`config.mk`:
```
export PLATFORM = asap7
export DESIGN_NAME = sin_tone_player
export DESIGN_NICKNAME = d
export VERILOG_FILES = /design/src/rtl/sin_tone_player.sv
export SDC_FILE = /design/constraint.sdc
export NUM_CORES = 1
export LEC_CHECK = 0
export ABC_AREA = 1
export ABC_CLOCK_PERIOD_IN_PS = 430
export BUFFER_PORTS_ARGS = -buffer_cell BUFx2_ASAP7_75t_R
export CAP_MARGIN = 5
export CORE_MARGIN = 1.2
export CORE_UTILIZATION = 25
export CORNER = TC
export DETAILED_ROUTE_END_ITERATION = 10
export SLEW_MARGIN = 30
export SYNTH_ARGS = -nofsm -noshare
export SYNTH_HDL_FRONTEND = slang
export SYNTH_SLANG_ARGS = --single-unit
```
`constraint.sdc`:
```
# times in ps, capacitances in fF
create_clock -name CLK -period 430 [get_ports CLK]
set_input_delay 86 -clock CLK [delete_from_list [all_inputs] [get_ports CLK]]
set_output_delay 86 -clock CLK [all_outputs]
set_load 2 [all_outputs]
```
`src/rtl/sin_tone_player.sv`:
```
`default_nettype none
// ============================================================================
// Module   : sin_tone_player
// Purpose  : Tone sequencer. It steps a phase accumulator, issues sine-table
//            addresses on sample ticks, and returns the table samples with a
//            valid strobe. Optional macro TONE_VOLUME_EN adds vol_shift
//            attenuation.
// Revision : 1.0 - initial release
// ============================================================================
module sin_tone_player #(
    parameter int COUNT_SIZE = 8,
    parameter int PHASE_W    = 16,
    parameter int DUR_W      = 16
) (
    input  logic                  CLK,
    input  logic                  RESETn,
    input  logic                  start,
    input  logic [PHASE_W-1:0]    freq_inc,
    input  logic [DUR_W-1:0]      duration,
`ifdef TONE_VOLUME_EN
    input  logic [2:0]            vol_shift,
`endif
    input  logic                  sample_tick,
    output logic [COUNT_SIZE-1:0] ADDR,
    input  logic [15:0]           Q,
    output logic [15:0]           sample_out,
    output logic                  sample_valid,
    output logic                  busy,
    output logic                  done
);

    typedef enum logic [1:0] {
        ST_IDLE  = 2'd0,
        ST_PLAY  = 2'd1,
        ST_DRAIN = 2'd2
    } state_t;

    // The top-bits value with no table entry is redirected to address 0.
    localparam logic [COUNT_SIZE-1:0] NO_ENTRY_ADDR = '1;

    state_t                  state_q, state_d;
    logic [PHASE_W-1:0]      phase_q, phase_d;
    logic [PHASE_W-1:0]      inc_q, inc_d;
    logic [DUR_W-1:0]        rem_q, rem_d;
    logic [COUNT_SIZE-1:0]   addr_q, addr_d;
    logic [1:0]              pipe_q, pipe_d;
    logic [15:0]             sample_q, sample_d;
    logic                    valid_q, valid_d;
    logic                    done_q, done_d;
    logic [COUNT_SIZE-1:0]   w_top_bits;
    logic [15:0]             w_q_scaled;

    assign w_top_bits = phase_q[PHASE_W-1 -: COUNT_SIZE];

`ifdef TONE_VOLUME_EN
    logic [2:0] vol_q, vol_d;

    assign w_q_scaled = 16'($signed(Q) >>> vol_q);
`else
    assign w_q_scaled = Q;
`endif

    always_comb begin
        state_d  = state_q;
        phase_d  = phase_q;
        inc_d    = inc_q;
        rem_d    = rem_q;
        addr_d   = addr_q;
        done_d   = 1'b0;
        pipe_d   = {pipe_q[0], 1'b0};
`ifdef TONE_VOLUME_EN
        vol_d    = vol_q;
`endif
        case (state_q)
            ST_IDLE: begin
                if (start) begin
                    if (duration != '0) begin
                        state_d = ST_PLAY;
                        inc_d   = freq_inc;
                        rem_d   = duration;
                        phase_d = '0;
`ifdef TONE_VOLUME_EN
                        vol_d   = vol_shift;
`endif
                    end else begin
                        done_d  = 1'b1;
                    end
                end
            end
            ST_PLAY: begin
                if (sample_tick) begin
                    addr_d    = (w_top_bits == NO_ENTRY_ADDR) ? '0 : w_top_bits;
                    phase_d   = phase_q + inc_q;
                    rem_d     = rem_q - DUR_W'(1);
                    pipe_d[0] = 1'b1;
                    if (rem_q == DUR_W'(1)) begin
                        state_d = ST_DRAIN;
                    end
                end
            end
            ST_DRAIN: begin
                // Stage 1 empty means this edge delivers the last sample.
                if (!pipe_q[0]) begin
                    state_d = ST_IDLE;
                    done_d  = 1'b1;
                end
            end
            default: state_d = ST_IDLE;
        endcase
        valid_d  = pipe_q[1];
        sample_d = pipe_q[1] ? w_q_scaled : sample_q;
    end

    always_ff @(posedge CLK or negedge RESETn) begin
        if (!RESETn) begin
            state_q  <= ST_IDLE;
            phase_q  <= '0;
            inc_q    <= '0;
            rem_q    <= '0;
            addr_q   <= '0;
            pipe_q   <= '0;
            sample_q <= '0;
            valid_q  <= 1'b0;
            done_q   <= 1'b0;
`ifdef TONE_VOLUME_EN
            vol_q    <= '0;
`endif
        end else begin
            state_q  <= state_d;
            phase_q  <= phase_d;
            inc_q    <= inc_d;
            rem_q    <= rem_d;
            addr_q   <= addr_d;
            pipe_q   <= pipe_d;
            sample_q <= sample_d;
            valid_q  <= valid_d;
            done_q   <= done_d;
`ifdef TONE_VOLUME_EN
            vol_q    <= vol_d;
`endif
        end
    end

    assign ADDR         = addr_q;
    assign sample_out   = sample_q;
    assign sample_valid = valid_q;
    assign busy         = (state_q != ST_IDLE);
    assign done         = done_q;

endmodule
`default_nettype wire

```
## Yosys cells after proc, flatten, opt, wreduce, memory -nomap -nowiden

Index checks and enable logic that the tools add are counted.

| storage, ports and cells | value |
|---|---|
| bits in registers | 78 |
| input port bits | 52 |
| output and inout port bits | 27 |
| logic and storage cells | 49 |

| cells by class | value |
|---|---|
| add/sub/neg operators | 2 |
| eq/ne operators | 9 |
| mux-type cells | 21 |
| reductions and logical operators | 8 |

Operators with widths:

| operator | count |
|---|---|
| $mux W16 | 6 |
| $pmux W16 S2 | 2 |
| $add A16 B16 Y16 | 1 |
| $eq A16 B1 Y1 const B | 1 |
| $reduce_bool A16 Y1 | 1 |
| $sub A16 B1 Y16 const B | 1 |
| $mux W2 | 5 |
| $ne A2 B2 Y1 const B | 5 |
| $eq A8 B8 Y1 const B | 1 |
| $mux W8 | 1 |
| $pmux W2 S3 | 1 |
| $mux W1 | 5 |
| $reduce_and A5 Y1 | 1 |
| $reduce_and A4 Y1 | 1 |
| $reduce_bool A2 Y1 | 2 |
| $reduce_and A3 Y1 | 1 |
| $eq A2 B1 Y1 const B | 1 |
| $eq A2 B2 Y1 const B | 1 |
| $logic_not A2 Y1 | 1 |
| $pmux W1 S2 | 1 |
| $reduce_and A2 Y1 | 1 |

## Longest topological paths before layout

Gate-level depths: netlist (run 1).

| depth | value |
|---|---|
| depth after elaboration | 4 |
| depth in mapped cells | 10 |
| depth with buffers taken out | 9 |

## Worst setup path before layout (run 1)

OpenSTA, ideal clock, no wires.

| timing path | value |
|---|---|
| path kind | register to register |
| start | register inc_q[0] |
| end | register phase_q[12] |
| arrival time | 267.6 ps |
| data required time | 406.7 ps |
| slack | 139.1 ps |
| stages on the path, launching flop included | 10 |
| period minus slack after synthesis | 290.9 ps |
| path through | DFFASRHQNx1 -> NOR2x2 -> FAx1 -> INVx1 -> NAND3x1 -> NAND2x1 -> NAND3x1 -> NAND2x1 -> AND2x2 -> OAI21x1 |

| on the way | value |
|---|---|
| word-level cells in the longest chain between the ends | 3 |

Ends and longest elaborated chain:

| element | line | text |
|---|---|---|
| from (decl) | 43 | `logic [PHASE_W-1:0] inc_q, inc_d;` |
| from (signal assigned) | 131 | `inc_q <= inc_d;` |
| $add A16 B16 Y16 | 93 | `phase_d = phase_q + inc_q;` |
| $mux W16 | 91 | `if (sample_tick) begin` |
| $pmux W16 S2 | 74 | `case (state_q)` |
| to (signal assigned) | 130 | `phase_q <= phase_d;` |
| to (decl) | 42 | `logic [PHASE_W-1:0] phase_q, phase_d;` |

Every way passes these cells. The select of a mux whose other input is x is not followed.
A chain may end at the register's enable or synchronous reset.

## Worst setup path after layout (run 1)

| timing path | value |
|---|---|
| start | register state_q[0] |
| end | register phase_q[8] |

| on the way | value |
|---|---|
| word-level cells in the longest chain between the ends | 3 |
| elaborated cells on any way between the ends | 8 |

Ends and longest elaborated chain:

| element | line | text |
|---|---|---|
| from (decl) | 41 | `state_t state_q, state_d;` |
| from (signal assigned) | 129 | `state_q <= state_d;` |
| $eq A2 B1 Y1 or $logic_not A2 Y1 (tied branches) | 74 |  |
| $ne A2 B2 Y1 (no source line) or $reduce_bool A2 Y1 (tied branches) | - |  |
| $reduce_and A4 Y1 (no source line) | - |  |

Several ways; a longest one is shown, not always the timed one.

==> flow_summary.yaml, run 1 <==
clock_tree:
  hold_buffers: 0
  cts-root-buf: "BUFx4"
  postCtsSetupBuffers: 0
  cts_tree: "done"
  clockBufferDepth: 2
  cts_resized: 0
  clock_sinks: 78
  path_clk_slew_ps: 25
  insertion_delay_ps: 66
  cts_made_buffers: 9
  cts_htree_levels: 3
worst_setup_path:
  start_kind: "flop"
  critPathCaptureType: "flop"
  rr_worst_depth: 6
  r2r_start: "state_q[0]"
  worstSetupPathType: "reg2reg"
  crit_start: "state_q[0]"
  worst_ep_required_time_ps: 476
  arrival_ps: 378
  cp-endpoint: "phase_q[8]"
  r2r_end: "phase_q[8]"
  critPathMaxFanout: 26
  r2r_setup_slack_ps: 98
routing:
  remaining_drc_errors: 0
  routed_wl_um: 1544
  vias: 5183
  wl_m4_um: 99
  ant_nets: 0
  vias_per_cell: 6.027
  post_drt_wl_per_cell_um: 1.795
  wirelength_m2_um: 690
  firstDrtPassIters: 4
  drtIter0Drc: 97
  route.m3.wl_um: 695
power:
  share_comb_of_total_power_pct: 58.7
  seqPwrFrac_pct: 31.7
  p_leak_nw: 56.44
  switching_power_mw: 0.7205
  irDropWorstVdd_mv: 3.169
  clkPwrFrac_pct: 9.6
  powerDensity_nw_per_um2: 16650
  switching_share_pct: 47.23
  power.total_mw: 1.526
  p_int_mw: 0.8051
finish:
  drive_gt1_share_pct: 24.93
  fin_nets: 779
  fillers: 1433
  n_antenna_cell: 0
  final_area_um2: 91.65
  area_growth_pct: 15.98
  final-seq-area_um2: 29.57
  multiInputGateArea_um2: 43.08
logic_synthesis:
  ys_warn_count: 1
  ys_types: 37
  synth_compound_area_share_pct: 22.62
  synth_comb_area_leader: "simple AND/OR/NAND/NOR gates"
  synth_cells: 579
  synthesis.area_um2: 79.02
  synth_xor_area_share_pct: 6.513
  synth_top_flop_cell: "DFFASRHQNx1"
  synth_sequential_area_ratio_pct: 37.42
  synth_fa_ha_area_share_pct: 0.2583
  syn_area_per_cell_um2: 0.1365
  synth-simple-area-share_pct: 25.13
  ys_ff_latch: 78
  postSynth.asyncResetShare_pct: 100.0
global_route:
  grt_max_degree: 79
  grt_pass1_vias: 4757
  grt_pass1_wl_um: 2437
  grt_overflow: 0
  track_usage_pct: 4.671
timing:
  fin_worst_skew_ps: 4.586
  setup_tns_ps: 0
  finalMaxSlewViolations: 0
  period_minus_slack_ps: 332.0
  min_period_over_period_pct: 77.21
  max_freq_ghz: 3.012
  hold_violations: 0
  rsz0062_at_grt: "false"
  worst_pin_slew_ps: 213.0
  max_slew_margin_pct: 33.44
  setup_viol: 0
floorplan:
  fp.coreArea_um2: 310.8
  initial_core_util_pct: 25.42
  die_y_um: 20.18
  dieArea_um2: 407.2
  num_rows: 65
  num_io_pins: 79
  dieWidth_um: 20.18
placement:
  dp_hpwl_um: 1163
  io_buffers: 78
  routabilityCongestion: 0.5349
  placed_area_um2: 89.91
flow_run:
  maxCapViolations: 0
worst_hold_path:
  hp-class: "in2async"
run_status:
  status: "complete, no violations"
-- through the flow --
stage | setup slack (ps) | std cells | util [%] | hold slack, ps
finish | 97.98 | 860 | 29.48 | 35.62
detailed placement | 91.30 | 845 | 28.93 | 56.34
global placement | 92.56 | 845 | 28.93 | 56.10
global route | 85.09 | 860 | 29.48 | 31.25
CTS | 91.12 | 860 | 29.48 | 33.97
floorplan | 139.1 | 656 | - | 52.22
-- sequential cells by signal, summed over array words and instances, names as in the netlist --
signal and cells:
ADDR 8, sample_valid 1, state_q 2, phase_q 16, rem_q 16, done 1, pipe_q 2, sample_out 16
inc_q 16
-- power groups by stage --
stage	Combinational, mW	Sequential (mW)	Clock (mW)
after floorplan	0.841	0.456	0
after global placement	0.897	0.491	0
after detailed placement	0.901	0.491	0
after CTS	0.903	0.485	0.150
after global routing	0.944	0.494	0.157
final	0.895	0.484	0.146
-- cell families after synthesis --
group | count (synthesis)
xor gates and xnor gates | 32
adders and majority gates | 1
and+or+nand+nor | 198
AOI/OAI and AO/OA | 158
other | 1
DFF | 78
buffers and inverters | 111
-- per-layer routing --
metal	track usage, %	share of wire [%]	vias up
M6	0	0	0
M5	1.475	3.8	0
M4	1.501	6.4	39
M3	8.600	45	193
M2	11.35	45	2887
M7	0	0	-
M1	-	-	2064
-- Yosys cell counts (2+ instances only) --
library cell	number	area, um2
AO22x1	2	0.2624
XNOR2x2	13	2.085
AO31x2	2	0.4666
AOI21x1	29	3.383
OA21x2	10	1.021
AND3x1	4	0.3499
INVx1	84	3.674
INVx2	2	0.1166
NOR2x1	81	7.086
AND4x1	6	0.6124
DFFASRHQNx1	78	29.57
OAI21x1	45	5.249
AOI22x1	3	0.4374
OR4x1	2	0.2041
OR3x1	3	0.2624
BUFx6f	7	1.021
BUFx2	6	0.4374
AO21x1	46	4.024
AND2x2	13	1.137
NOR3x1	5	0.8019
NAND3x1	3	0.4811
XOR2x2	18	2.887
NAND2x1	55	4.811
BUFx3	11	0.9623
NAND2x2	8	1.166
NOR2x2	13	1.895
OAI22x1	20	2.916
-- worst max-delay path, stage by stage, from the launching register on --
cell and delay [ps]:
DFFASRHQNx1 86, INVx2 26, AND3x4 37, BUFx3 51, INVx1 60, AO21x1 37
OAI22x1 12
-- worst min-delay path by stage --
stage | startpoint | to | slack [ps] | depth (start not counted)
after CTS | freq_inc[13] | inc_q[13] | 34 | 2
after global placement | phase_q[1] | phase_q[1] | 56 | 1
after detailed placement | phase_q[1] | phase_q[1] | 56 | 1
final | RESETn | sample_out[4] | 36 | 2
after floorplan | pipe_q[0] | pipe_q[1] | 52 | 1
after global routing | freq_inc[13] | inc_q[13] | 31 | 2
-- cell type report --
| type | instances | area share [%] |
|---|---|---|
| tie | 78 | 3.723 |
| inverter | 86 | 4.136 |
| timing repair buffer | 84 | 6.841 |
| sequential | 78 | 32.26 |
| tap | 130 | 4.136 |
| clock buffer | 13 | 1.718 |
| clock inverter | 2 | 0.1750 |
| multi-input combinational | 389 | 47.01 |
-- layout by cell type, fill, tap and decap left out, drive strengths merged, types with 10 or more instances in the layout --
cell	Yosys	routed
NOR2	94	94
XOR2	19	19
AOI21	29	29
INV	86	88
OA21	10	10
OAI22	20	20
AND2	14	14
OAI21	45	45
TIEHI	1	78
AO21	46	46
NAND2	63	63
XNOR2	13	13
BUF	25	97
DFFASRHQN	78	78
No activity file was read; power rests on OpenSTA's default activity.
==> run 2: changes to the inputs <==
--- a/config.mk
+++ b/config.mk
@@ -6,7 +6,7 @@
 export NUM_CORES = 1
 export LEC_CHECK = 0
 export ABC_AREA = 1
-export ABC_CLOCK_PERIOD_IN_PS = 430
+export ABC_CLOCK_PERIOD_IN_PS = 267
 export BUFFER_PORTS_ARGS = -buffer_cell BUFx2_ASAP7_75t_R
 export CAP_MARGIN = 5
 export CORE_MARGIN = 1.2
==> constraint.sdc (replaced) <==
# times in ps, capacitances in fF
create_clock -name CLK -period 267 [get_ports CLK]
set_input_delay 53.4 -clock CLK [delete_from_list [all_inputs] [get_ports CLK]]
set_output_delay 53.4 -clock CLK [all_outputs]
set_load 2 [all_outputs]
==> run 2 against run 1 <==
Compared with the run above:
- the flow now finishes with violations (setup timing)
- flip-flop and latch count unchanged
- non-clock buffer count increased by 103
- routed wire length is 6.9% higher
- final cell count is 12% higher
- critical path depth increased by 3
- clock power rose by 47%
- sequential share of layout area is 3.2 points lower
- sequential power rose by 50%
- setup slack lost 100 ps
- largest cell class unchanged
- highest routed layer unchanged
==> flow_summary.yaml, run 2 (synthesized netlist as in run 1, its figures left out) <==
worst_setup_path:
  path_delay_family: "simple AND/OR/NAND/NOR gates"
  critPathCaptureType: "flop"
  r2r_end: "phase_q[12]"
  rr_worst_depth: 9
  critPathBufInv: 1
  slowest_delay_ps: 72
  start_kind: "flop"
  worst_ep_required_time_ps: 315
  crit_slowest_cell: "DFFASRHQNx1"
  r2r_start: "inc_q[0]"
  critPathMaxFanout: 3
  arrival_ps: 317
  path_cells: "NOR2x2, FAx1, INVx1, NAND3x1, NAND2x1, NAND3x1, NAND2x1, AND2x2, OAI21x1"
  r2r_setup_slack_ps: -2
  worstSetupPathType: "reg2reg"
  crit_start: "inc_q[0]"
placement:
  place_ws_ps: -5.048
  dp_hpwl_um: 1280
  routabilityCongestion: 0.5524
  io_buffers: 78
global_route:
  grt_max_degree: 34
  track_usage_pct: 4.855
  grt_pass1_vias: 5159
  grt_overflow: 0
  grt_pass1_wl_um: 2535
timing:
  max_slew_margin_pct: 57.60
  rsz0062_at_grt: "true"
  setup_viol: 2
  finalMaxSlewViolations: 0
  min_period_over_period_pct: 100.9
  setup_tns_ps: -3.109
  max_freq_ghz: 3.711
  worst_pin_slew_ps: 135.7
  period_minus_slack_ps: 269.5
  fin_worst_skew_ps: 4.860
  hold_violations: 0
  timing.final.ws_setup_ps: -2.480
finish:
  fin_nets: 882
  fillers: 1531
  final_common_cell: "BUFx2"
  final_cell_mix: "BUFx2, BUFx3, INVx1"
  multiInputGateArea_um2: 43.57
  n_antenna_cell: 0
  final-seq-area_um2: 29.57
  drive_gt1_share_pct: 35.41
  area_growth_pct: 28.69
power:
  p_leak_nw: 70.55
  powerDensity_nw_per_um2: 27350
  irDropWorstVdd_mv: 5.087
floorplan:
  fp.coreArea_um2: 310.8
  num_rows: 65
  dieWidth_um: 20.18
  die_y_um: 20.18
  initial_core_util_pct: 25.42
  num_io_pins: 79
  dieArea_um2: 407.2
routing:
  vias_per_cell: 5.871
  post_drt_wl_per_cell_um: 1.713
  vias: 5654
  remaining_drc_errors: 0
  drtIter0Drc: 78
  firstDrtPassIters: 4
  ant_nets: 0
  routed_wl_um: 1650
clock_tree:
  clockBufferDepth: 2
  clock_sinks: 78
  cts_made_buffers: 9
  cts_htree_levels: 3
  insertion_delay_ps: 66
  cts_tree: "done"
  cts-root-buf: "BUFx4"
  path_clk_slew_ps: 25
flow_run:
  maxCapViolations: 0
run_status:
  violations: "setup timing"
  status: "finished, violations left"
worst_hold_path:
  hp-class: "in2async"
-- run 2: changes by cell type in the layout (fill, tap and decap cells not counted), sizes merged --
| cell | change |
|---|---|
| BUF | +100 |
| INV | +3 |
-- run 2: timing repair --
action	in CTS	in global routing
endpoints found under the setup margin	15	30
gates resized for setup	4	17
setup buffers	5	17
hold endpoints to repair	0	13
hold buffers	0	13
cloned	0	2
pin swaps	1	19
-- run 2: layout make-up --
class	count	area share [%]
Tap cell	130	3.728
Inverter	86	3.842
Tie cell	78	3.355
Timing Repair Buffer	187	15.66
Clock inverter	5	0.4014
Multi-Input combinational cell	389	42.84
Sequential cell	78	29.08
Clock buffer	10	1.104
-- run 2: per-layer routing --
metal | up-vias | track usage (%) | wire [um]
M3 | 213 | 9.389 | 793
M4 | 36 | 1.444 | 112
M6 | 0 | 0 | 0
M7 | - | 0 | 0
M5 | 0 | 1.376 | 50
M2 | 3135 | 11.49 | 695
M1 | 2270 | - | -
-- run 2: power breakdown --
part,switching [mW],internal [mW]
sequential,0.168,0.559
clock,0.129,0.0848
combinational,0.958,0.882
total,1.26,1.53
-- run 2: worst max-delay path by stage --
stage	to	slack, ps	cells past startpoint
final	phase_q[12]	-2	9
after global routing	phase_q[12]	-14	9
after CTS	phase_q[12]	-4	9
after detailed placement	phase_q[12]	-5	9
after global placement	phase_q[12]	-5	9
after floorplan	phase_q[12]	-19	9
-- run 2: through the flow --
| stage | util, % | cell area, um2 | std cells | hold slack, ps | power (mW) |
|---|---|---|---|---|---|
| after floorplan | - | 82.39 | 656 | 32.24 | 2.089 |
| after global placement | 30.95 | 96.21 | 911 | 59.44 | 2.458 |
| after detailed placement | 30.95 | 96.21 | 911 | 57.74 | 2.466 |
| after CTS | 31.64 | 98.34 | 931 | 2.235 | 2.704 |
| after global routing | 32.72 | 101.7 | 963 | 0.1699 | 2.898 |
| final | 32.72 | 101.7 | 963 | 3.086 | 2.781 |
-- run 2: worst register-to-register path, stage by stage (launching register included) --
cell and delay [ps]:
DFFASRHQNx1 72, NOR2x2 18, FAx1 30, INVx1 18, NAND3x1 20, NAND2x1 21, NAND3x1 20, NAND2x1 17
AND2x2 24, OAI21x1 12
